$ cat src/rtl/session_ctrl.sv
// Card session controller: card insertion, PIN check with limited tries, menu/exec handshake, eject/retain.
// Define SESSION_RETAIN_EN to swallow the card after MAX_TRIES wrong PINs; otherwise the card is ejected.
module session_ctrl #(
    parameter int PIN_W     = 16,
    parameter int MAX_TRIES = 3
) (
    input  logic             clk,
    input  logic             rst,
    input  logic             card_in,
    input  logic             pin_valid,
    input  logic [PIN_W-1:0] pin_in,
    input  logic [PIN_W-1:0] stored_pin,
    input  logic             op_valid,
    input  logic [1:0]       op_code,
    input  logic             op_done,
    input  logic             timeout,
    output logic             timer_run,
    output logic             timer_clr,
    output logic             op_go,
    output logic [1:0]       op_sel,
    output logic             card_eject,
    output logic             card_retain,
    output logic             pin_err,
    output logic [2:0]       state_o
);

    localparam int TRY_W = $clog2(MAX_TRIES + 1);

    typedef enum logic [2:0] {
        IDLE   = 3'd0,
        PIN    = 3'd1,
        MENU   = 3'd2,
        EXEC   = 3'd3,
        EJECT  = 3'd4,
        RETAIN = 3'd5
    } state_t;

    state_t           state_q, state_d;
    logic [TRY_W-1:0] tries_q, tries_d, tries_inc;
    logic [1:0]       op_sel_q, op_sel_d;
    logic             timer_run_q, timer_run_d;
    logic             timer_clr_q, timer_clr_d;
    logic             op_go_q, op_go_d;
    logic             card_eject_q, card_eject_d;
    logic             card_retain_q, card_retain_d;
    logic             pin_err_q, pin_err_d;

    // Saturating increment: the counter can never wrap past MAX_TRIES.
    assign tries_inc = (tries_q == TRY_W'(MAX_TRIES)) ? tries_q : tries_q + TRY_W'(1);

    always_comb begin
        state_d       = state_q;
        tries_d       = tries_q;
        op_sel_d      = op_sel_q;
        timer_clr_d   = 1'b0;
        op_go_d       = 1'b0;
        card_eject_d  = 1'b0;
        card_retain_d = 1'b0;
        pin_err_d     = 1'b0;
        case (state_q)
            IDLE: begin
                if (card_in) begin
                    state_d     = PIN;
                    tries_d     = '0;
                    timer_clr_d = 1'b1;
                end
            end
            PIN: begin
                if (!card_in) begin
                    state_d = IDLE;
                end else if (timeout) begin
                    state_d      = EJECT;
                    card_eject_d = 1'b1;
                end else if (pin_valid) begin
                    timer_clr_d = 1'b1;
                    if (pin_in == stored_pin) begin
                        state_d = MENU;
                    end else begin
                        pin_err_d = 1'b1;
                        tries_d   = tries_inc;
                        if (tries_inc == TRY_W'(MAX_TRIES)) begin
`ifdef SESSION_RETAIN_EN
                            state_d       = RETAIN;
                            card_retain_d = 1'b1;
`else
                            state_d      = EJECT;
                            card_eject_d = 1'b1;
`endif
                        end
                    end
                end
            end
            MENU: begin
                if (!card_in) begin
                    state_d = IDLE;
                end else if (timeout) begin
                    state_d      = EJECT;
                    card_eject_d = 1'b1;
                end else if (op_valid) begin
                    if (op_code == 2'd3) begin
                        state_d      = EJECT;
                        card_eject_d = 1'b1;
                    end else begin
                        state_d  = EXEC;
                        op_sel_d = op_code;
                        op_go_d  = 1'b1;
                    end
                end
            end
            EXEC: begin
                if (!card_in) begin
                    state_d = IDLE;
                end else if (op_done) begin
                    state_d     = MENU;
                    timer_clr_d = 1'b1;
                end
            end
            EJECT: begin
                if (!card_in) begin
                    state_d = IDLE;
                end
            end
            RETAIN: begin
                state_d = IDLE;
            end
            default: begin
                state_d = IDLE;
            end
        endcase
        // Timer enable tracks the state being entered so it lines up with state_o.
        timer_run_d = (state_d == PIN) || (state_d == MENU);
    end

    always_ff @(posedge clk) begin
        if (rst) begin
            state_q       <= IDLE;
            tries_q       <= '0;
            op_sel_q      <= 2'd0;
            timer_run_q   <= 1'b0;
            timer_clr_q   <= 1'b0;
            op_go_q       <= 1'b0;
            card_eject_q  <= 1'b0;
            card_retain_q <= 1'b0;
            pin_err_q     <= 1'b0;
        end else begin
            state_q       <= state_d;
            tries_q       <= tries_d;
            op_sel_q      <= op_sel_d;
            timer_run_q   <= timer_run_d;
            timer_clr_q   <= timer_clr_d;
            op_go_q       <= op_go_d;
            card_eject_q  <= card_eject_d;
            card_retain_q <= card_retain_d;
            pin_err_q     <= pin_err_d;
        end
    end

    assign state_o     = state_q;
    assign timer_run   = timer_run_q;
    assign timer_clr   = timer_clr_q;
    assign op_go       = op_go_q;
    assign op_sel      = op_sel_q;
    assign card_eject  = card_eject_q;
    assign card_retain = card_retain_q;
    assign pin_err     = pin_err_q;

endmodule
$ cat config.mk
export PLATFORM = ihp-sg13g2
export DESIGN_NAME = session_ctrl
export DESIGN_NICKNAME = d
export VERILOG_FILES = /design/src/rtl/session_ctrl.sv
export SDC_FILE = /design/constraint.sdc
export NUM_CORES = 1
export LEC_CHECK = 0
export BUFFER_PORTS_ARGS = -buffer_cell sg13g2_buf_2
export CAP_MARGIN = 5
export CORE_AREA = 25 25 88 91
export CTS_BUF_LIST = sg13g2_buf_2 sg13g2_buf_4 sg13g2_buf_8
export DETAILED_ROUTE_END_ITERATION = 10
export DIE_AREA = 0 0 113 116
export HOLD_SLACK_MARGIN = 0.1
export MAX_ROUTING_LAYER = Metal4
export PLACE_DENSITY = 0.71
export SYNTH_ARGS = -nofsm -noshare
export SYNTH_HDL_FRONTEND = slang
export SYNTH_SLANG_ARGS = --single-unit
$ cat constraint.sdc
create_clock -name clk -period 2.3 [get_ports clk]
set_input_delay 0.115 -clock clk [delete_from_list [all_inputs] [get_ports clk]]
set_output_delay 0.115 -clock clk [all_outputs]
set_load 0.01 [all_outputs]
# After elaboration in Yosys (flattened, before gate mapping)
# Index checks and enable logic that the tools add are counted.
# word_totals
reg_bits	12
in_bits	41
out_inout_bits	11
wordCells	78
# op_classes
add_sub_neg	1
eq_ne	15
muxes	40
n_bitwise	7
reduce_logical	7
# ops
cell	count
$mux W3	13
$mux W1	17
$eq A16 B16 Y1	1
$pmux W3 S5	1
$mux W2	6
$ne A2 B2 Y1 const B	5
$reduce_or A5 Y1	2
$eq A3 B2 Y1 const B	3
$not A1 Y1	7
$eq A2 B2 Y1 const B	3
$eq A3 B1 Y1 const B	2
$reduce_and A6 Y1	1
$reduce_and A5 Y1	1
$pmux W2 S2	1
$eq A3 B3 Y1 const B	1
$logic_not A3 Y1	1
$pmux W1 S3	1
$add A2 B1 Y2 const B	1
$pmux W1 S2	1
$reduce_bool A2 Y1	1
$logic_or A1 B1 Y1	1

# Logic depth before layout (Yosys ltp)
# Gate-level depths: netlist (run 1).
# logic_depth
depth_word	11
depth_mapped	5
mapped_depth_nobuf	5

# Least setup slack after synthesis (run 1)
# OpenSTA, ideal clock, no wires.
# synth_path
path_kind	input to register
startpoint	input stored_pin[4]
endpoint	register tries_q[0]
setup_ns	0.122
arrival_ns	0.815
t_required_ns	2.178
slack_ns	1.363
cell_stages	5
n_path_buf	0
cell_sequence	xor2_1 > nor4_1 > nand4_1 > nand2_1 > mux2_1
# synth_via
elab_chain_len	3
# synth_lines
item	line	source
start, declared	12	input logic [PIN_W-1:0] stored_pin,
$eq A16 B16 Y1	76	if (pin_in == stored_pin) begin
$ne A2 B2 Y1 (no line)	n/a	
$reduce_and A6 Y1 (no line)	n/a	
end signal, assigned	147	tries_q <= tries_d;
end, declared	39	logic [TRY_W-1:0] tries_q, tries_d, tries_inc;
# No other way between the ends.
# A chain may end at the register's enable or synchronous reset.

==> impl_metrics.json, run 1 <==
{
  "outcome": "complete, no violations",
  "cp_slowest_cell": "dlygate4sd3_1",
  "finalSetupViolations": 0,
  "rsz0062_at_grt": "false",
  "drv_slew": 0,
  "maxCapViolCount": 0,
  "grt_start_max_net_pins": 9,
  "grt_pass1_vias": 945,
  "drcViolationCount": 0,
  "fill_cells": 245,
  "power_density_mw_per_mm2": 200.7,
  "ir_drop_uv": 754.5,
  "nets": 212,
  "drt-pass1-iter-count": 4,
  "drive_gt1_share_pct": 31.36,
  "diodes": 0,
  "layout.cells.non_filler": 169,
  "leakagePower_nw": 127.7,
  "syn_to_final_growth_pct": 37.59,
  "critPathLaunchType": "primary input",
  "cts_hold_buf": 1,
  "clock_skew_ns": 0.003359,
  "htreeDepth": 1,
  "ios": 52,
  "tightest_slew_ns": 0.2094,
  "synth_ff_type": "dfrbpq_1",
  "fanout_violations": 0,
  "root_buffer": "buf_2",
  "num_rows": 17,
  "startpoint": "rst",
  "synth_seq_cells": 12,
  "nWellTaps": 0,
  "hold_class": "in2reg",
  "overflow": 0,
  "dp_cells": 165,
  "setup-tns-final_ns": 0,
  "synth.distinct_cells": 24,
  "clk_pin_slew_ns": 0.07,
  "worst_ep_arrival_time_ns": 1.11,
  "placed_cell_area_mm2": 0.002068,
  "timing.fmax_mhz": 951.1,
  "cts_inserted_buffers": 3,
  "drt.antenna.violating_nets": 0,
  "routed_via_density": 5.095,
  "clk_latency_ns": 0.17,
  "ys_seq_area_share_pct": 38.30,
  "dp_hpwl_mm": 3.645,
  "routed_wl_mm": 4.096,
  "portBuffers": 50,
  "route.vias.total": 861,
  "slew_headroom_pct": 91.65,
  "fp.dieArea_mm2": 0.01311,
  "grt_first_pass_wirelength_mm": 6.321,
  "gp_congestion": 0.7462,
  "most-common-layout-cells": "buf_2 (53), xor2_1 (17), dfrbpq_1 (12), tiehi (12)",
  "crit_required_ns": 2.36,
  "routedWlPerCell_um": 24.24,
  "period_share_pct": 45.72,
  "crit_path_max_incr_delay_ns": 0.36,
  "r2r_slack_ns": 1.26,
  "timing_hold_violations_final": 0,
  "min_from": "op_code[1]",
  "ys_warn_count": 1,
  "utilization_pct": 52.67,
  "post_synth.cell_area_avg_um2": 14.76,
  "worstReg2RegStart": "state_o[1]",
  "critPathKind": "in2reg",
  "min_period_ns": 1.051,
  "core_mm2": 0.004010,
  "cts_setup_buffers": 0,
  "synthCells": 104,
  "die_h_um": 116,
  "clk_path_buf_depth": 2,
  "cts.sinks": 12,
  "die_w_um": 113,
  "cp_cell_sequence": "dlygate4sd3_1, buf_2, nand2b_1, or2_1, a21oi_1, a21o_1",
  "start_util_pct": 38.28,
  "cts_tree": "built",
  "syn_area_mm2": 0.001535,
  "final_common_cell": "buf_2",
  "grt_usage_pct": 6.069,
  "drt-initial-drc-count": 30,
  "cp_max_fo": 6,
  "stdcell_area_mm2": 0.002112,
  "antenna_found_initial": 0,
  "crit_path_end_kind": "flip-flop",
  "cts.repair.resized": 0
}
[metal layers]
metal,GRT usage [%],vias to the layer above,wire length [um]
Metal1,-,483,-
Metal5,-,-,0
Metal4,0,0,11
Metal3,8.147,6,2243
Metal2,9.529,372,1842
[state kept, by name, summed over array words and instances (netlist names)]
register    flops
timer_clr       1
card_eject      1
op_sel          2
op_go           1
tries_q         2
pin_err         1
timer_run       1
state_o         3
[cells in the mapped netlist (2+ instances only)]
cell type	instances	share of area (%)
nand3_1	2	1.2
nand2_1	8	3.8
a21oi_1	10	5.9
nor3_1	2	1.2
buf_1	3	1.4
nor4_1	5	3.5
dfrbpq_1	12	38
inv_1	4	1.4
nand2b_1	10	5.9
and2_1	4	2.4
nor2_1	5	2.4
o21ai_1	3	1.8
nor2b_1	3	1.8
xor2_1	17	16
a221oi_1	4	3.8
a21o_1	4	3.3
[power by group]
group | internal, W | switching (W)
logic | 0.0000385 | 0.0000320
registers | 0.000285 | 0.00000116
clock network | 0.0000261 | 0.0000413
total | 0.000349 | 0.0000744
[through the flow]
stage / power, W / worst slack (ns) / hold WS (ns)
4_1_cts: 0.0004274 / 1.242 / 0.1073
5_1_grt: 0.0004423 / 1.147 / 0.1044
6_report: 0.0004238 / 1.249 / 0.1132
3_5_place_dp: 0.0003604 / 1.127 / 0.2745
2_1_floorplan: 0.0003239 / 1.363 / 0.1677
3_3_place_gp: 0.0003583 / 1.142 / 0.2738
[cell families after synthesis]
kind of cell    count (synthesis)  synth area share, %
xor+xnor                       17                16.08
buf+inv                         7                2.837
flops                          12                38.30
compound gates                 21                14.78
mux                             1                1.182
other cells                     2               0.9456
simple gates                   44                25.89
[final timing paths]
path                     end  depth (start not counted)
setup reg to reg  state_o[2]                          4
hold reg to reg    op_sel[1]                          2
setup / recovery   timer_run                          6
hold / removal     op_sel[1]                          3
[critical path, delay by kind of cell]
kind	cells	cell delay (ns)
buffers and inverters	2	0.46
AND/OR/NAND/NOR	2	0.36
AO/OA/AOI/OAI	2	0.17
[final cells by class]
cell class	count	area (um^2)	area share (%)
inverters	4	21.77	1.031
repair buffers	54	491.7	23.28
flip-flops and latches	12	587.9	27.84
tie cells	13	94.35	4.467
multi-input cells	83	889.1	42.10
clock buffers	3	27.22	1.289
Note: power is estimated with default switching activity, not from simulation.
==> run 2, diff against run 1 <==
PLACE_DENSITY = 0.74   (was 0.71)
clock period = 0.9 ns   (was 2.3 ns; I/O delays follow)
==> run 2 against run 1 <==
Effect of this change:
- clock power rose to 2.6 times the previous value
- register-to-register slack worse by 1.3 ns
- die area unchanged
- setup slack lost 1.2 ns
- first-iteration DRC count rose by 140%
- critical path depth is 1 lower
==> impl_metrics.json, run 2 (synthesis gave the netlist of run 1 again) <==
{
  "ir_drop_uv": 4533,
  "final_common_cell": "buf_2",
  "core_mm2": 0.004010,
  "outcome": "complete, no violations",
  "start_util_pct": 38.28,
  "overflow": 0,
  "route.metal4.wl_um": 102,
  "tightest_slew_ns": 0.1609,
  "ios": 52,
  "netSwitchingPower_w": 0.0002061,
  "wl_metal3_mm": 2.329,
  "die_w_um": 113,
  "highest_layer": "Metal4",
  "routed_wl_mm": 4.648,
  "timing.fmax_mhz": 1115,
  "drv_slew": 0,
  "drcViolationCount": 0,
  "die_h_um": 116,
  "cp_max_fo": 5,
  "clk_path_buf_depth": 2,
  "hold-worst-slack_ns": 0.1056,
  "rsz0062_at_grt": "true",
  "num_rows": 17,
  "netSwitchingFraction_pct": 18.56,
  "cts.sinks": 12,
  "most-common-layout-cells": "buf_2 (57), xor2_1 (17), tiehi (12), dfrbpq_1 (11), nand2b_1 (10)",
  "p_comb_share_pct": 18.3,
  "nWellTaps": 0,
  "crit_required_ns": 0.96,
  "finalSetupViolations": 0,
  "min_period_ns": 0.8970,
  "route.vias.total": 972,
  "period_share_pct": 99.66,
  "drt-pass1-iter-count": 4,
  "placed_cell_area_mm2": 0.002130,
  "leakagePower_nw": 120.9,
  "clk_pin_slew_ns": 0.07,
  "setup-tns-final_ns": 0,
  "intPower_w": 0.0009046,
  "dp_hpwl_mm": 3.871,
  "drive_gt1_share_pct": 35.56,
  "root_buffer": "buf_2",
  "fanout_violations": 0,
  "cts_setup_buffers": 0,
  "critPathLaunchType": "flip-flop",
  "grt_usage_pct": 6.663,
  "hold_class": "in2reg",
  "clockPowerShare_pct": 15.9,
  "portBuffers": 50,
  "critPathKind": "reg2reg",
  "antenna_found_initial": 0,
  "fp.dieArea_mm2": 0.01311,
  "syn_to_final_growth_pct": 47.52,
  "stdcell_area_mm2": 0.002264,
  "crit_path_end_kind": "flip-flop",
  "power_frac_seq_pct": 65.8,
  "htreeDepth": 1,
  "worst_ep_arrival_time_ns": 0.96,
  "diodes": 0,
  "maxCapViolCount": 0,
  "routedWlPerCell_um": 25.82,
  "drt.antenna.violating_nets": 0,
  "cts_inserted_buffers": 3,
  "drt-initial-drc-count": 73,
  "clk_latency_ns": 0.17,
  "slew_headroom_pct": 93.58,
  "grt_start_max_net_pins": 9,
  "grt_first_pass_wirelength_mm": 6.840,
  "routed_via_density": 5.400,
  "cts_tree": "built",
  "wl_metal2_mm": 2.217,
  "clock_skew_ns": 0.001777,
  "largest_register_ffs": 3,
  "power_density_mw_per_mm2": 490.6,
  "gp_congestion": 0.7934,
  "nets": 223,
  "timing_hold_violations_final": 0,
  "grt_pass1_vias": 1001
}
==> run 2: layout make-up <==
type	instances	area, um^2
Tie cell	13	94.35
Timing Repair Buffer	65	606.0
Inverter	4	21.77
Fill cell	235	1745
Sequential cell	12	589.7
Multi-Input combinational cell	83	925.3
Clock buffer	3	27.22
==> run 2: final timing paths <==
check	start	end	slack [ns]	depth (start not counted)
worst max-delay path	state_o[0]	tries_q[0]	0.003	5
worst min-delay path	rst	tries_q[1]	0.11	4
worst max register to register	state_o[0]	tries_q[0]	0.003	5
worst min register to register	op_sel[0]	op_sel[0]	0.31	2
==> run 2: worst max-delay path, cell delays in order, from the launching register on <==
cell and delay [ns]:
dfrbpq_1 0.22, buf_2 0.11, nor3_1 0.14, a21oi_1 0.12
and2_1 0.10, mux2_1 0.10
==> run 2: what timing repair did <==
item | 4_1_cts | 5_1_grt
gates resized for setup | 1 | 8
endpoints found under the setup margin | 1 | 10
pin swaps | 0 | 1
hold endpoints to repair | 4 | 0
hold buffers | 4 | 0
==> run 2: layer usage <==
layer	up-vias	GRT usage [%]
Metal2	442	11.15
Metal3	27	8.399
Metal5	-	-
Metal1	503	-
Metal4	0	0
==> run 2: per-stage QoR <==
step	total power [W]	instances	setup WS, ns	util (%)
global route	0.001157	180	-0.05802	56.47
global placement	0.0009186	173	-0.1285	53.12
CTS	0.001107	180	0.0008739	55.43
floorplan	0.0008278	115	0.02012	-
detailed placement	0.0009266	173	-0.1638	53.12
finish	0.001111	180	0.003024	56.47
==> run 2: power by group through the flow <==
stage	sequential, W	combinational, W	clock [W]
final	0.000730	0.000203	0.000177
after global routing	0.000728	0.000223	0.000206
after CTS	0.000729	0.000193	0.000185
after detailed placement	0.000744	0.000182	0
after global placement	0.000744	0.000175	0
after floorplan	0.000747	0.0000807	0
==> run 3, diff against run 2 <==
PLACE_DENSITY = 0.71   (was 0.74)
clock period = 1.1 ns   (was 0.9 ns; I/O delays follow)
==> run 3 against run 2 <==
Effect of this change:
- cell count down 2.2%
- total power down 19%
- worst hold slack better by 0.033 ns
- count of clock-buffer cells in the layout unchanged
- clock skew up 0.0057 ns
- combinational power down 24%
==> impl_metrics.json, run 3 (synthesis gave the netlist of run 1 again) <==
{
  "outcome": "complete, no violations",
  "drt-initial-drc-count": 35,
  "clk_pin_slew_ns": 0.06,
  "crit_required_ns": 1.14,
  "multi_input_area_um2": 889.1,
  "cp_slowest_cell": "dlygate4sd3_1",
  "root_buffer": "buf_2",
  "slew_headroom_pct": 91.81,
  "worstReg2RegStart": "state_o[1]",
  "netSwitchingPower_w": 0.0001600,
  "die_h_um": 116,
  "diodes": 0,
  "routed_wl_mm": 4.252,
  "worstReg2RegEnd": "state_o[0]",
  "worst_ep_arrival_time_ns": 1.10,
  "routed_via_density": 5.119,
  "cts_tree": "built",
  "clock_skew_ns": 0.007464,
  "portBuffers": 50,
  "final_common_cell": "buf_2",
  "cts_inserted_buffers": 3,
  "critPathKind": "in2reg",
  "p_comb_share_pct": 17.3,
  "layout.cells.non_filler": 176,
  "drt.antenna.violating_nets": 0,
  "period_share_pct": 95.97,
  "clk_path_buf_depth": 2,
  "min_from": "pin_valid",
  "rr_worst_depth": 5,
  "cp_cell_sequence": "dlygate4sd3_1, buf_2, and2_1, nor4_1, and3_2, nand2_1, a21oi_1",
  "drv_slew": 0,
  "leakagePower_nw": 125.5,
  "die_w_um": 113,
  "route.vias.total": 901,
  "antenna_found_initial": 0,
  "cts_setup_buffers": 0,
  "num_rows": 17,
  "routedWlPerCell_um": 24.16,
  "syn_to_final_growth_pct": 42.79,
  "min_path_cells": 3,
  "cts.sinks": 12,
  "timing_hold_violations_final": 0,
  "rsz0062_at_grt": "false",
  "finalSetupViolations": 0,
  "grt_first_pass_wirelength_mm": 6.436,
  "path_buf_inv": 2,
  "nWellTaps": 0,
  "core_mm2": 0.004010,
  "largest_register_ffs": 3,
  "r2r_slack_ns": 0.11,
  "crit_family": "simple AND/OR/NAND/NOR gates",
  "power_frac_seq_pct": 66.7,
  "htreeDepth": 1,
  "ir_drop_uv": 2317,
  "drcViolationCount": 0,
  "startpoint": "op_code[1]",
  "ios": 52,
  "clk_latency_ns": 0.17,
  "hold_class": "in2reg",
  "setup-tns-final_ns": 0,
  "clockPowerShare_pct": 16.1,
  "dp_hpwl_mm": 3.702,
  "fill_cells": 232,
  "fanout_violations": 0,
  "critPathLaunchType": "primary input",
  "overflow": 0,
  "crit_path_max_incr_delay_ns": 0.36,
  "path_depth": 7,
  "ff_latch_area_um2": 587.9,
  "gp_congestion": 0.7390,
  "intPower_w": 0.0007367,
  "grt_start_max_net_pins": 9,
  "fp.dieArea_mm2": 0.01311,
  "nets": 219,
  "netSwitchingFraction_pct": 17.84,
  "crit_path_end_kind": "flip-flop",
  "min_period_ns": 1.056,
  "hold-path-endpoint": "state_o[0]",
  "tightest_slew_ns": 0.2053,
  "grt_usage_pct": 6.231,
  "power_density_mw_per_mm2": 409.2,
  "timing.fmax_mhz": 947.3,
  "drive_gt1_share_pct": 31.25,
  "dp_cells": 169,
  "cp_max_fo": 5,
  "drt-pass1-iter-count": 4,
  "most-common-layout-cells": "buf_2 (54), xor2_1 (17), dfrbpq_1 (12), tiehi (12)",
  "maxCapViolCount": 0,
  "grt_pass1_vias": 994,
  "start_util_pct": 38.28
}
[run 3: power by group through the flow]
stage | sequential [W] | clock [W] | combinational, W
CTS | 0.000597 | 0.000151 | 0.000154
global placement | 0.000610 | 0 | 0.000141
finish | 0.000598 | 0.000144 | 0.000155
detailed placement | 0.000610 | 0 | 0.000145
floorplan | 0.000611 | 0 | 0.0000660
global route | 0.000596 | 0.000166 | 0.000170
[run 3: cell type report]
| cell class | count | share of cell area, % |
|---|---|---|
| inverter | 4 | 0.9934 |
| timing repair buffer | 61 | 26.08 |
| sequential | 12 | 26.82 |
| clock buffer | 3 | 1.242 |
| multi-input combinational | 83 | 40.56 |
| tie | 13 | 4.305 |
[run 3: worst reg2reg max path: cells and delay by family, from the launching register on]
family                 cells  stage delay, ns
AOI/OAI and AO/OA          1            0.13
DFF                        1            0.26
buffers and inverters      1            0.17
and+or+nand+nor            3            0.30
[run 3: metal layers]
layer   up-vias  global-route usage [%]  wire (um)
Metal5        -                       -          0
Metal4        0                       0         64
Metal1      498                       -          -
Metal3       10                   8.763       2345
Metal2      393                   9.283       1842
[run 3: worst max-delay path by stage]
stage	to	slack (ns)
3_5_place_dp	state_o[2]	0.02
2_1_floorplan	state_o[0]	0.22
5_1_grt	op_sel[1]	0.0005
4_1_cts	op_sel[1]	0.05
3_3_place_gp	timer_run	0.02
6_report	op_sel[1]	0.04
[run 3: repair_timing]
item,CTS,global route
endpoints found under the hold margin,4,0
setup endpoints to repair,0,2
resized for setup,0,1
hold buffers,4,0
[run 3: through the flow]
stage	area, um^2	power, W	util, %	worst slack (ns)	hold slack, ns
6_report	2192	0.0008968	54.66	0.04435	0.1385
5_1_grt	2192	0.0009333	54.66	0.0004573	0.1265
4_1_cts	2192	0.0009022	54.66	0.05000	0.1310
3_5_place_dp	2099	0.0007551	52.35	0.01563	0.2199
3_3_place_gp	2099	0.0007507	52.35	0.02105	0.2144
2_1_floorplan	1615	0.0006773	-	0.2201	0.1077
